--- src/rtl/otter_io_pkg.sv ---
// Shared definitions for OTTER IOBUS peripherals: register word offsets,
// CTRL field positions and the packed CTRL register type.
package otter_io_pkg;

    // Word offsets (IOBUS_ADDR[3:2]) of the timer registers.
    localparam logic [1:0] OFF_CTRL   = 2'd0;  // byte offset 0x0
    localparam logic [1:0] OFF_LOAD   = 2'd1;  // byte offset 0x4
    localparam logic [1:0] OFF_COUNT  = 2'd2;  // byte offset 0x8
    localparam logic [1:0] OFF_STATUS = 2'd3;  // byte offset 0xC

    // CTRL bit positions.
    localparam int CTRL_EN_BIT    = 0;
    localparam int CTRL_AUTO_BIT  = 1;
    localparam int CTRL_IE_BIT    = 2;
    localparam int CTRL_PRESC_LSB = 8;
    localparam int CTRL_PRESC_MSB = 15;

    typedef struct packed {
        logic [7:0] presc;
        logic       ie;
        logic       auto_reload;
        logic       en;
    } ctrl_t;

    // Extract the implemented CTRL fields from a bus word; reserved bits drop.
    function automatic ctrl_t ctrl_from_word(input logic [31:0] w);
        ctrl_t c;
        c.presc       = w[CTRL_PRESC_MSB:CTRL_PRESC_LSB];
        c.ie          = w[CTRL_IE_BIT];
        c.auto_reload = w[CTRL_AUTO_BIT];
        c.en          = w[CTRL_EN_BIT];
        return c;
    endfunction

    // Place CTRL fields back at their bus positions; reserved bits read 0.
    function automatic logic [31:0] ctrl_to_word(input ctrl_t c);
        logic [31:0] w;
        w = '0;
        w[CTRL_PRESC_MSB:CTRL_PRESC_LSB] = c.presc;
        w[CTRL_IE_BIT]                   = c.ie;
        w[CTRL_AUTO_BIT]                 = c.auto_reload;
        w[CTRL_EN_BIT]                   = c.en;
        return w;
    endfunction

endpackage

--- src/rtl/otter_tick_prescaler.sv ---
// Programmable tick divider: pulses tick for one cycle every presc+1 cycles
// while enabled. If presc is lowered below the current count, the counter
// runs on through its natural 8-bit wrap before matching again.
module otter_tick_prescaler (
    input  logic       clk,
    input  logic       rst_n,
    input  logic       enable,
    input  logic       clear,
    input  logic [7:0] presc,
    output logic       tick
);

    logic [7:0] cnt_q, cnt_d;

    assign tick = enable && (cnt_q == presc);

    // Next count: advance while enabled, return to zero on tick, stop or clear.
    always_comb begin
        // NOTE: default assignment first so every path drives cnt_d and no latch is inferred.
        cnt_d = cnt_q + 8'd1;
        if (!enable || clear || tick) begin
            cnt_d = '0;
        end
    end

    // Count register with synchronous active-low reset.
    always_ff @(posedge clk) begin
        // NOTE: non-blocking assignment so every flop samples pre-edge values.
        if (!rst_n) begin
            cnt_q <= '0;
        end else begin
            cnt_q <= cnt_d;
        end
    end

endmodule

--- src/rtl/otter_iobus_timer.sv ---
// Memory-mapped down-counting timer on the OTTER IOBUS: CTRL/LOAD/COUNT/STATUS
// registers, prescaled tick, one-shot or auto-reload expiry and a level IRQ.
// The counter is in RUN exactly when CTRL.EN is set, IDLE otherwise.
module otter_iobus_timer
    import otter_io_pkg::*;
#(
    parameter logic [31:0] BASE_ADDR = 32'h1100_0100
) (
    input  logic        CLOCK,
    input  logic        RESET,
    input  logic [31:0] IOBUS_ADDR,
    input  logic [31:0] IOBUS_OUT,
    input  logic        IOBUS_WR,
    output logic [31:0] IOBUS_IN,
    output logic        INTR
);

    ctrl_t       ctrl_q, ctrl_d;
    logic [31:0] load_q, load_d;
    logic [31:0] count_q, count_d;
    logic [31:0] rdata_q, rdata_d;
    logic        exp_q, exp_d;

    logic        hit;
    logic [1:0]  offset;
    logic        wr_ctrl, wr_load, wr_status;
    logic        presc_clear;
    logic        tick;
    logic        expire;
    logic        addr_lsb_unused;

    // Byte-lane bits are not decoded; registers are word-wide only.
    assign addr_lsb_unused = ^IOBUS_ADDR[1:0];

    assign hit       = (IOBUS_ADDR[31:4] == BASE_ADDR[31:4]);
    assign offset    = IOBUS_ADDR[3:2];
    assign wr_ctrl   = IOBUS_WR && hit && (offset == OFF_CTRL);
    assign wr_load   = IOBUS_WR && hit && (offset == OFF_LOAD);
    assign wr_status = IOBUS_WR && hit && (offset == OFF_STATUS);

    // Restart the tick phase when software turns the timer on.
    assign presc_clear = wr_ctrl && !ctrl_q.en && IOBUS_OUT[CTRL_EN_BIT];

    otter_tick_prescaler u_presc (
        .clk    (CLOCK),
        .rst_n  (RESET),
        .enable (ctrl_q.en),
        .clear  (presc_clear),
        .presc  (ctrl_q.presc),
        .tick   (tick)
    );

    assign expire = tick && (count_q == '0);

    // Register next state: tick processing first, then bus writes override.
    always_comb begin
        ctrl_d  = ctrl_q;
        load_d  = load_q;
        count_d = count_q;
        exp_d   = exp_q;

        // Tick is evaluated against the pre-write CTRL; COUNT stops at zero.
        if (tick) begin
            if (count_q != '0) begin
                count_d = count_q - 32'd1;
            end else if (ctrl_q.auto_reload) begin
                count_d = load_q;
            end else begin
                ctrl_d.en = 1'b0;
            end
        end

        // A written CTRL replaces whatever the expiry did to EN.
        if (wr_ctrl) begin
            ctrl_d = ctrl_from_word(IOBUS_OUT);
        end

        // LOAD writes also seed COUNT, beating a same-cycle decrement/reload.
        if (wr_load) begin
            load_d  = IOBUS_OUT;
            count_d = IOBUS_OUT;
        end

        // Write-1-to-clear, but a coincident expiry keeps EXP set.
        if (wr_status && IOBUS_OUT[0]) begin
            exp_d = 1'b0;
        end
        if (expire) begin
            exp_d = 1'b1;
        end
    end

    // Read mux for the addressed register; undecoded addresses read zero.
    always_comb begin
        rdata_d = '0;
        if (hit) begin
            case (offset)
                OFF_CTRL:   rdata_d = ctrl_to_word(ctrl_q);
                OFF_LOAD:   rdata_d = load_q;
                OFF_COUNT:  rdata_d = count_q;
                OFF_STATUS: rdata_d = {31'd0, exp_q};
                default:    rdata_d = '0;
            endcase
        end
    end

    // State and read-data registers with synchronous active-low reset.
    always_ff @(posedge CLOCK) begin
        if (!RESET) begin
            ctrl_q  <= '0;
            load_q  <= '0;
            count_q <= '0;
            exp_q   <= 1'b0;
            rdata_q <= '0;
        end else begin
            ctrl_q  <= ctrl_d;
            load_q  <= load_d;
            count_q <= count_d;
            exp_q   <= exp_d;
            rdata_q <= rdata_d;
        end
    end

    assign IOBUS_IN = rdata_q;
    assign INTR     = exp_q & ctrl_q.ie;

endmodule

--- config.mk ---
export PLATFORM = asap7
export DESIGN_NAME = otter_iobus_timer
export DESIGN_NICKNAME = d
export VERILOG_FILES = /design/src/rtl/otter_io_pkg.sv /design/src/rtl/otter_tick_prescaler.sv /design/src/rtl/otter_iobus_timer.sv
export SDC_FILE = /design/constraint.sdc
export NUM_CORES = 1
export LEC_CHECK = 0
export BUFFER_PORTS_ARGS = -buffer_cell BUFx2_ASAP7_75t_R
export CAP_MARGIN = 40
export CORE_MARGIN = 2
export CORE_UTILIZATION = 25
export CORNER = TC
export DETAILED_ROUTE_END_ITERATION = 10
export SYNTH_ARGS = -nofsm -noshare
export SYNTH_HDL_FRONTEND = slang
export SYNTH_SLANG_ARGS = --single-unit
--- constraint.sdc ---
# times in ps, capacitances in fF
create_clock -name CLOCK -period 400 [get_ports CLOCK]
set_input_delay 80 -clock CLOCK [delete_from_list [all_inputs] [get_ports CLOCK]]
set_output_delay 80 -clock CLOCK [all_outputs]
set_load 3 [all_outputs]
==> summary.md, run 1 <==
| Metric | Value |
|---|---|
| CP Class | reg -> reg |
| Overall Global Routing Usage | 5.49% |
| Hold-fix buffers at CTS | 0 |
| Synth cell types | 40 |
| CP cell instances | AND5x1 -> AND4x1 -> AND5x1 -> OA21x2 -> BUFx3 -> AND3x1 -> AO31x2 |
| Status | finished, final reports clean |
| H-tree depth | 4 |
| Post-DRT Antenna Nets | 0 |
| Share of cells above drive strength 1 | 44.6% |
| Slew HR | 45.5% |
| Sw frac | 20.1% |
| Reg clk slew, reported paths | 15 ps |
| Setup-failing EPs final | 0 |
| Worst skew pair latency | 85 ps |
| Worst hold path class | in -> reg |
| Postcts setup bufs | 0 |
| Routed wire length | 2.47 mm |
| Layout area overhead | 19.4% |
| Part of the power in combinational logic | 4.0% |
| NumNets Final | 883 |
| Initial DRC Count | 144 |
| Vias | 6993 |
| Number of global-route vias before repair | 6426 |
| Global route total overflow | 0 |
| Worst-margin pin slew | 174 ps |
| Place WS | 7.64 ps |
| Die height | 23.2 µm |
| RSZ-0062 raised after global routing | false |
| IO Count | 100 |
| Syn Inst Count | 700 |
| Core ar. | 362 µm² |
| Yosys warnings | 1 |
| Top Family by Delay on Critical Path | simple AND/OR/NAND/NOR gates |
| Flops & latches, synth | 116 |
| Sw Pwr | 0.175 mW |
| CP arrival | 437 ps |
| Post-route minimum period | 367 ps |
| Power density over cell area | 7900 nW/µm² |
| Die Wd | 23.2 µm |
| Root Driver | BUFx4 |
| Crit-path max FO | 13 |
| CP bufs+invs | 1 |
| CP dominant cell by count | AND5x1 |
| Syn Nets | 767 |
| Finished Layout Cells | 969 |
| Fillers | 1667 |
| Maxcap violations | 0 |
| Pleak | 118 nW |
| Period utilization | 91.7% |
| DIE AREA | 540 µm² |
| Slowest-stage cell, CP | DFFHQNx1 |
| Post-CTS Resized | 0 |
| TritonCTS Buffers | 17 |
| Antenna cell count | 0 |
| Inst Count DP | 937 |
| Crit start category | register |
| CP required | 470 ps |
| First-pass GRT wire length | 3.64 mm |
| Fin worst setup slack | 33.1 ps |
| Cell internal pwr | 0.697 mW |
| Post-synth top flop | DFFHQNx1 |
| Clock Skew | 5.15 ps |
| Fmax | 2730 MHz |
| Setup crit end kind | register |
| Fin. max-slew vios | 0 |
| Starting Density | 25.6% |
| Fin. Hold Viols | 0 |
| Cell Rows | 70 |
| Initial DRT Pass Iterations | 4 |
| TNS Setup | 0 ps |
| Final weighted congestion in routability-driven placement | 0.546 |
| IO buf count | 97 |
| DRC | 0 |
| Vias per inst | 7.22 |
| Fraction of registers with async set/reset | 0% |
| Syn avg cell area | 0.132 µm² |
| CTS tree | done |
| Register area share after synthesis | 36.5% |
| Sequential power share | 39.5% |
| DR WL/cell | 2.55 µm |
| Placed wire-length estimate | 1.82 mm |
| Mapped Area | 92.6 µm² |
| Largest net degree at the start of global routing | 40 |
| CTS Buffer Depth | 2 |
| Clock power share | 56.4% |
| VDD IR max | 0.00367 V |
| Total clock sinks | 116 |
| Slowest cell delay on critical path | 65 ps |
synth_stat cells (all sizes together) (11+ instances only):
cell type	instances	area, µm²
DFFHQN	116	33.8
INV	78	3.41
NAND2	51	4.46
BUF	50	4.59
OA211	48	5.60
NOR2	39	3.47
AO21	37	3.24
OA22	34	4.96
OA21	28	2.86
AND3	27	2.36
AND2	25	2.19
AND4	20	2.07
AOI21	18	2.10
OR3	18	1.57
OR2	15	1.40
XOR2	15	2.41
XNOR2	13	2.08
OR4	11	1.12
cell families (layout without fill, tap and decap cells):
family          count (synthesis)  in the layout  synth area share [%]
compound gates                204            204                  27.1
xor+xnor                       28             28                  4.85
buf+inv                       128            257                  8.64
flops                         116            116                  36.5
simple gates                  224            224                  22.8
registers in the layout, indices dropped and copies added (netlist names):
| name | count |
|---|---|
| count_q | 32 |
| IOBUS_IN | 32 |
| exp_q | 1 |
| load_q | 32 |
| u_presc.cnt_q | 8 |
| ctrl_q | 11 |
metrics by stage:
| step | total power [mW] | util, % | cell area [µm²] | hold WS [ps] |
|---|---|---|---|---|
| floorplan | 0.374 | - | 92.6 | 53.3 |
| global placement | 0.391 | 28.7 | 104 | 56.0 |
| detailed placement | 0.391 | 28.7 | 104 | 57.2 |
| CTS | 0.878 | 30.5 | 111 | 19.2 |
| global route | 0.891 | 30.5 | 111 | 17.4 |
| finish | 0.873 | 30.5 | 111 | 23.6 |
worst reg2reg max path: stages, from the launching register on:
cell and delay [ps]:
DFFHQNx1 65, AND5x1 55, AND4x1 43, AND5x1 46, OA21x2 53, BUFx3 38, AND3x1 28, AO31x2 25
power by group through the flow:
stage	Combinational, mW	Sequential (mW)	Clock (mW)
final	0.0351	0.345	0.493
after global routing	0.0368	0.344	0.510
after CTS	0.0352	0.345	0.498
after detailed placement	0.0351	0.356	0
after global placement	0.0350	0.356	0
after floorplan	0.0187	0.356	0
placed cells by master, fill, tap and decap left out, drive strengths merged:
| master | instances |
|---|---|
| AO22 | 5 |
| NAND2 | 51 |
| OR3 | 18 |
| AND3 | 27 |
| AND5 | 9 |
| AND4 | 20 |
| BUF | 174 |
| OR5 | 4 |
| OR2 | 15 |
| NOR3 | 3 |
| OA211 | 48 |
| AOI21 | 18 |
| AOI211 | 5 |
| AO31 | 7 |
| XOR2 | 15 |
| AO221 | 2 |
| AO33 | 1 |
| OA21 | 28 |
| OA31 | 1 |
| XNOR2 | 13 |
| OAI22 | 1 |
| AND2 | 25 |
| DFFHQN | 116 |
| INV | 83 |
| NOR2 | 39 |
| OAI21 | 6 |
| AO21 | 37 |
| OA22 | 34 |
| OR4 | 11 |
| NAND3 | 2 |
| AOI221 | 5 |
| AO32 | 6 |
layer usage:
layer | track usage (%) | wire [µm] | vias up | part of all wire [%]
M4 | 2.43 | 242 | 61 | 9.8
M7 | 0 | 0 | - | 0
M6 | 0 | 0 | 0 | 0
M1 | - | - | 2700 | -
M3 | 9.80 | 1070 | 394 | 43
M2 | 12.5 | 1030 | 3838 | 42
M5 | 2.26 | 122 | 0 | 4.9
path summary, 6_finish.rpt:
kind	startpoint	to	slack, ps	cells after the start
max	count_q[10]$_SDFFE_PN0P_	count_q[20]$_SDFFE_PN0P_	33	7
min reg2reg	load_q[25]$_SDFFE_PN0P_	load_q[25]$_SDFFE_PN0P_	57	1
min	IOBUS_OUT[25]	load_q[25]$_SDFFE_PN0P_	24	3
max reg2reg	count_q[10]$_SDFFE_PN0P_	count_q[20]$_SDFFE_PN0P_	33	7
area by class of cell:
cell class	instances	area [µm²]	area share, %
clock buffer	27	6.25	5.66
multi-input combinational	456	50.8	45.9
timing repair buffer	147	11.8	10.7
tap	140	4.08	3.69
clock inverter	5	0.408	0.369
sequential	116	33.8	30.6
inverter	78	3.41	3.09
(Power assumes the default switching activity.)
==> run 2: changes to the inputs <==
- ABC_AREA: default -> 1
==> run 2 against run 1 <==
Setup slack lost 4.2 ps. Register-to-register slack lost 4 ps. Die area grew 9.8%. Sequential cell count is the same. Wire length grew 1.2%. Clock skew grew 7.7 ps. Total power shrank 5.0%. Fmax shrank 1.1%. Non-clock buffer count shrank 22. Design area grew 9.3%. Critical path type unchanged. Largest power group unchanged.
==> summary.md, run 2 <==
| Metric | Value |
|---|---|
| Part of the power in combinational logic | 4.2% |
| CP arrival | 442 ps |
| Power density over cell area | 6860 nW/µm² |
| Synth area leader | DFFHQNx1 |
| Antenna cell count | 0 |
| Worst hold path class | in -> reg |
| CTS tree | done |
| Final weighted congestion in routability-driven placement | 0.545 |
| Synth top area cells | DFFHQNx1, NOR2x1, OAI21x1 |
| Die Wd | 24.4 µm |
| Global route total overflow | 0 |
| Setup-failing EPs final | 0 |
| Post-synth top flop | DFFHQNx1 |
| Synth top area share | 32.7% |
| Postcts setup bufs | 0 |
| Sw frac | 20.7% |
| VDD IR max | 0.00283 V |
| Core ar. | 405 µm² |
| Cell internal pwr | 0.657 mW |
| Fmax | 2690 MHz |
| Initial DRT Pass Iterations | 4 |
| IO Count | 100 |
| Synth cell types | 31 |
| Placed wire-length estimate | 1.93 mm |
| Final instance area | 121 µm² |
| Layout area overhead | 16.7% |
| TritonCTS Buffers | 17 |
| Routed wire length | 2.50 mm |
| DRC | 0 |
| Worst-margin pin slew | 166 ps |
| H-tree depth | 4 |
| Largest family of logic cells by synthesized area | simple AND/OR/NAND/NOR gates |
| Period utilization | 92.8% |
| TNS Setup | 0 ps |
| DIE AREA | 593 µm² |
| Crit-path max FO | 22 |
| Slowest cell delay on critical path | 67 ps |
| Register area share after synthesis | 32.7% |
| Largest net degree at the start of global routing | 39 |
| Overall Global Routing Usage | 5.13% |
| Placement Cell Area | 115 µm² |
| Fraction of registers with async set/reset | 0% |
| Setup crit end kind | register |
| Syn Inst Count | 875 |
| CP dominant cell by count | NOR2x1 |
| CP required | 470 ps |
| Number of global-route vias before repair | 7110 |
| CP cell instances | NAND2x1 -> NOR2x1 -> NAND2x1 -> NOR2x2 -> NAND3x1 -> BUFx3 -> OAI21x1 -> NAND3x1 -> NOR2x1 -> NOR2x1 |
| Hold-fix buffers at CTS | 0 |
| Slew HR | 48.1% |
| Flops & latches, synth | 116 |
| Syn Nets | 942 |
| Compound-cell area share of the yosys netlist | 26.1% |
| Yosys warnings | 1 |
| Area of the multi-input gates | 60.8 µm² |
| NumNets Final | 1051 |
| Die height | 24.4 µm |
| Most frequent cells in the layout | INVx1, NOR2x1, DFFHQNx1 |
| Simple-gate share of the synthesized area | 29.4% |
| IO buf count | 97 |
| Worst skew pair latency | 90 ps |
| Commonest cells in the netlist | INVx1, NOR2x1, DFFHQNx1 |
| Status | finished, final reports clean |
| Sw Pwr | 0.172 mW |
| Post-route minimum period | 371 ps |
| Vias | 7489 |
| Post-DRT Antenna Nets | 0 |
| Sequential power share | 41.6% |
| Initial DRC Count | 108 |
| Clock Skew | 12.8 ps |
| Post-CTS Resized | 0 |
| Maxcap violations | 0 |
| Fillers | 1895 |
| Syn avg cell area | 0.118 µm² |
| Pleak | 124 nW |
| RSZ-0062 raised after global routing | false |
| Top-count cell post-synth | INVx1 |
| Crit start category | register |
| Fin. max-slew vios | 0 |
| Sequential cell area | 33.8 µm² |
| CTS Buffer Depth | 2 |
| First-pass GRT wire length | 3.81 mm |
| Vias per inst | 6.55 |
| Fin. Hold Viols | 0 |
| Cell Rows | 74 |
| Mapped Area | 104 µm² |
| DR WL/cell | 2.18 µm |
| CP Class | reg -> reg |
| Commonest non-fill, non-tap cell in the layout | INVx1 |
| Share of cells above drive strength 1 | 26.5% |
| Synthesized-area fraction occupied by adder cells | 0% |
| Total clock sinks | 116 |
| Reg clk slew, reported paths | 15 ps |
| Slowest-stage cell, CP | DFFHQNx1 |
| Clock power share | 54.2% |
| Root Driver | BUFx4 |
| XOR/XNOR share of the synthesized area | 3.25% |
| Starting Density | 25.6% |
==> run 2: cell types whose count changed in the layout (fill, tap and decap cells not counted), moves of 11 or more <==
cell,change
OA22x2,-34
AO22x1,+16
AOI21x1,+47
AND2x2,+17
AND4x1,-12
NAND2x1,+41
INVx1,+63
OR3x1,-12
BUFx3,-20
OR2x2,-11
OA211x2,-47
NOR2x1,+84
AO21x1,-19
OAI21x1,+73
==> run 2: per-layer routing <==
layer | up-vias | track usage (%) | wire length (µm)
M7 | - | 0 | 0
M6 | 0 | 0 | 0
M5 | 0 | 1.43 | 87
M4 | 69 | 2.41 | 246
M3 | 352 | 9.72 | 1140
M2 | 4044 | 11.6 | 1020
M1 | 3024 | - | -
==> run 2: per-stage QoR <==
stage          setup slack, ps  std cells  util (%)  power, mW  hold slack (ps)
2_1_floorplan             39.6        875         -      0.375             56.4
3_3_place_gp              30.1       1113      28.4      0.391             58.3
3_5_place_dp              29.2       1113      28.4      0.391             58.4
4_1_cts                   36.9       1144      29.9      0.834             17.6
5_1_grt                   14.1       1144      29.9      0.847             9.78
6_report                  28.9       1144      29.9      0.829             13.5
==> run 2: kinds of logic after synthesis <==
logic type | Yosys count
flops | 116
buf+inv | 176
simple gates | 329
compound gates | 233
xor+xnor | 21
==> run 2: path summary, 6_finish.rpt <==
| check | from | endpoint | slack (ps) | depth (start not counted) |
|---|---|---|---|---|
| setup / recovery | count_q[13]$_SDFFE_PN0P_ | count_q[27]$_SDFFE_PN0P_ | 29 | 10 |
| hold reg to reg | load_q[16]$_SDFFE_PN0P_ | load_q[16]$_SDFFE_PN0P_ | 59 | 1 |
| setup reg to reg | count_q[13]$_SDFFE_PN0P_ | count_q[27]$_SDFFE_PN0P_ | 29 | 10 |
| hold / removal | IOBUS_OUT[2] | ctrl_q[2]$_SDFFE_PN0P_ | 14 | 3 |
==> run 2: area by class of cell <==
class / count / share of cell area (%)
inverters: 141 / 5.10
multi-input cells: 583 / 50.3
repair buffers: 125 / 8.07
clock buffers: 29 / 4.80
clock inverters: 2 / 0.145
flip-flops and latches: 116 / 28.0
well taps: 148 / 3.57
==> run 2: critical path, delay by kind of cell, from the launching register on <==
family                 cells  cell delay [ps]
DFF                        1               67
and+or+nand+nor            8              193
buffers and inverters      1               60
AOI/OAI and AO/OA          1               27
==> run 2: power groups by stage <==
| stage | clock (mW) | sequential (mW) | combinational (mW) |
|---|---|---|---|
| after floorplan | 0 | 0.356 | 0.0189 |
| after global placement | 0 | 0.356 | 0.0349 |
| after detailed placement | 0 | 0.356 | 0.0350 |
| after CTS | 0.454 | 0.345 | 0.0350 |
| after global routing | 0.466 | 0.344 | 0.0366 |
| final | 0.449 | 0.345 | 0.0348 |
==> run 3: changes to the inputs <==
- BUFFER_PORTS_ARGS: -buffer_cell BUFx2_ASAP7_75t_R -> -buffer_cell BUFx4_ASAP7_75t_R
==> run 3 against run 2 <==
Sequential cell count did not move. Global-route usage is essentially flat. Wire length grew 0.28%. Largest power group unchanged.
==> summary.md, run 3 (synthesized netlist as in run 2, its figures left out) <==
| Metric | Value |
|---|---|
| Slew HR | 56.8% |
| CP required | 469 ps |
| Postcts setup bufs | 0 |
| Area of the multi-input gates | 60.8 µm² |
| Worst hold path class | in -> reg |
| WL M2 | 1.04 mm |
| Most frequent cells in the layout | INVx1, NOR2x1, DFFHQNx1 |
| M4 WL | 249 µm |
| CTS tree | done |
| CTS Buffer Depth | 2 |
| Placed wire-length estimate | 1.96 mm |
| Power density over cell area | 6710 nW/µm² |
| NumNets Final | 1057 |
| Worst skew pair latency | 84 ps |
| Starting Density | 25.6% |
| Initial DRT Pass Iterations | 4 |
| M3 WL | 1.15 mm |
| DRC | 0 |
| R2R depth | 10 |
| VDD IR max | 0.00244 V |
| Root Driver | BUFx4 |
| Post-route minimum period | 368 ps |
| Maxcap violations | 0 |
| DIE AREA | 593 µm² |
| Sequential cell area | 33.8 µm² |
| Worst-margin pin slew | 138 ps |
| Core ar. | 405 µm² |
| Pleak | 132 nW |
| Fmax | 2720 MHz |
| Critical path origin | count_q[13]$_SDFFE_PN0P_ |
| Share of cells above drive strength 1 | 27.0% |
| RSZ-0062 raised after global routing | false |
| Final weighted congestion in routability-driven placement | 0.554 |
| Status | finished, final reports clean |
| Die Wd | 24.4 µm |
| Reg2reg start | count_q[13]$_SDFFE_PN0P_ |
| Hold-fix buffers at CTS | 0 |
| TNS Setup | 0 ps |
| Vias per inst | 6.47 |
| Initial DRC Count | 106 |
| DR WL/cell | 2.18 µm |
| Commonest non-fill, non-tap cell in the layout | INVx1 |
| R2r setup slk | 32 ps |
| First-pass GRT wire length | 3.76 mm |
| Antenna cell count | 0 |
| Reg-to-reg endpoint | count_q[3]$_SDFFE_PN0P_ |
| Global route total overflow | 0 |
| CP arrival | 437 ps |
| Cell count of the worst hold path | 3 |
| Total clock sinks | 116 |
| IO buf count | 97 |
| Number of global-route vias before repair | 6839 |
| Fin. Hold Viols | 0 |
| Post-CTS Resized | 0 |
| Setup-failing EPs final | 0 |
| Min Hold Slack | 28.1 ps |
| Overall Global Routing Usage | 5.10% |
| Hold path start | IOBUS_OUT[19] |
| TritonCTS Buffers | 17 |
| Setup crit end kind | register |
| Clock Skew | 6.01 ps |
| Crit-path max FO | 22 |
| H-tree depth | 4 |
| Post-DRT Antenna Nets | 0 |
| Reg clk slew, reported paths | 15 ps |
| Fillers | 1895 |
| Layout area overhead | 20.0% |
| Crit start category | register |
| Routed wire length | 2.50 mm |
| Largest net degree at the start of global routing | 32 |
| Period utilization | 92.0% |
| Vias | 7451 |
| IO Count | 100 |
| Tot Pwr | 0.835 mW |
| Fin. max-slew vios | 0 |
| Die height | 24.4 µm |
| CP Class | reg -> reg |
| Cell Rows | 74 |
| WHS Endpoint | load_q[19]$_SDFFE_PN0P_ |
==> run 3: cell types whose count changed in the layout (fill, tap and decap cells not counted), sizes merged <==
cell  before  now
BUF      154  160
INV      143  144
==> run 3: stage by stage <==
| stage | instances | area, µm² | worst slack [ps] | utilization [%] |
|---|---|---|---|---|
| detailed placement | 1119 | 118 | 33.3 | 29.3 |
| global route | 1151 | 124 | 15.8 | 30.7 |
| floorplan | 875 | 104 | 39.6 | - |
| global placement | 1119 | 118 | 34.1 | 29.3 |
| CTS | 1151 | 124 | 35.0 | 30.7 |
| finish | 1151 | 124 | 32.0 | 30.7 |
==> run 3: layout make-up <==
type	instances	share of cell area (%)
clock buffer	29	4.64
clock inverter	3	0.176
inverter	141	4.96
multi-input combinational	583	48.9
sequential	116	27.2
tap	148	3.47
timing repair buffer	131	10.6
==> run 3: report_power, final <==
part / leakage [nW] / internal (mW) / total (mW) / switching (mW)
Combinational: 97.9 / 0.0191 / 0.0413 / 0.0221
Sequential: 25.3 / 0.345 / 0.345 / 0.000000000255
Clock: 8.77 / 0.298 / 0.448 / 0.150
Total: 132 / 0.662 / 0.835 / 0.173
==> run 3: how the worst max path moves through the flow <==
stage                               end  slack (ps)  cells past startpoint
2_1_floorplan  count_q[10]$_SDFFE_PN0P_          40                     10
3_3_place_gp   count_q[29]$_SDFFE_PN0P_          34                     13
3_5_place_dp   count_q[30]$_SDFFE_PN0P_          33                     13
4_1_cts         count_q[8]$_SDFFE_PN0P_          35                     10
5_1_grt         count_q[0]$_SDFFE_PN0P_          16                     10
6_report        count_q[3]$_SDFFE_PN0P_          32                     10
==> run 3: layer usage <==
metal  vias up  GRT usage [%]  part of all wire [%]
M7           -              0                     0
M6           0              0                     0
M5           0           1.34                   2.9
M4          55           2.41                   9.9
M3         333           9.59                    46
M2        4026           11.6                    41
M1        3037              -                     -
==> run 3: critical path, cell delays in order (launching register included) <==
cell      delay [ps]
DFFHQNx1          66
NAND2x1           31
NOR2x1            31
NAND2x1           25
NOR2x2            29
NAND3x1           34
BUFx3             61
OAI21x1           27
OAI21x1           13
AOI21x1           13
AOI21x1           15
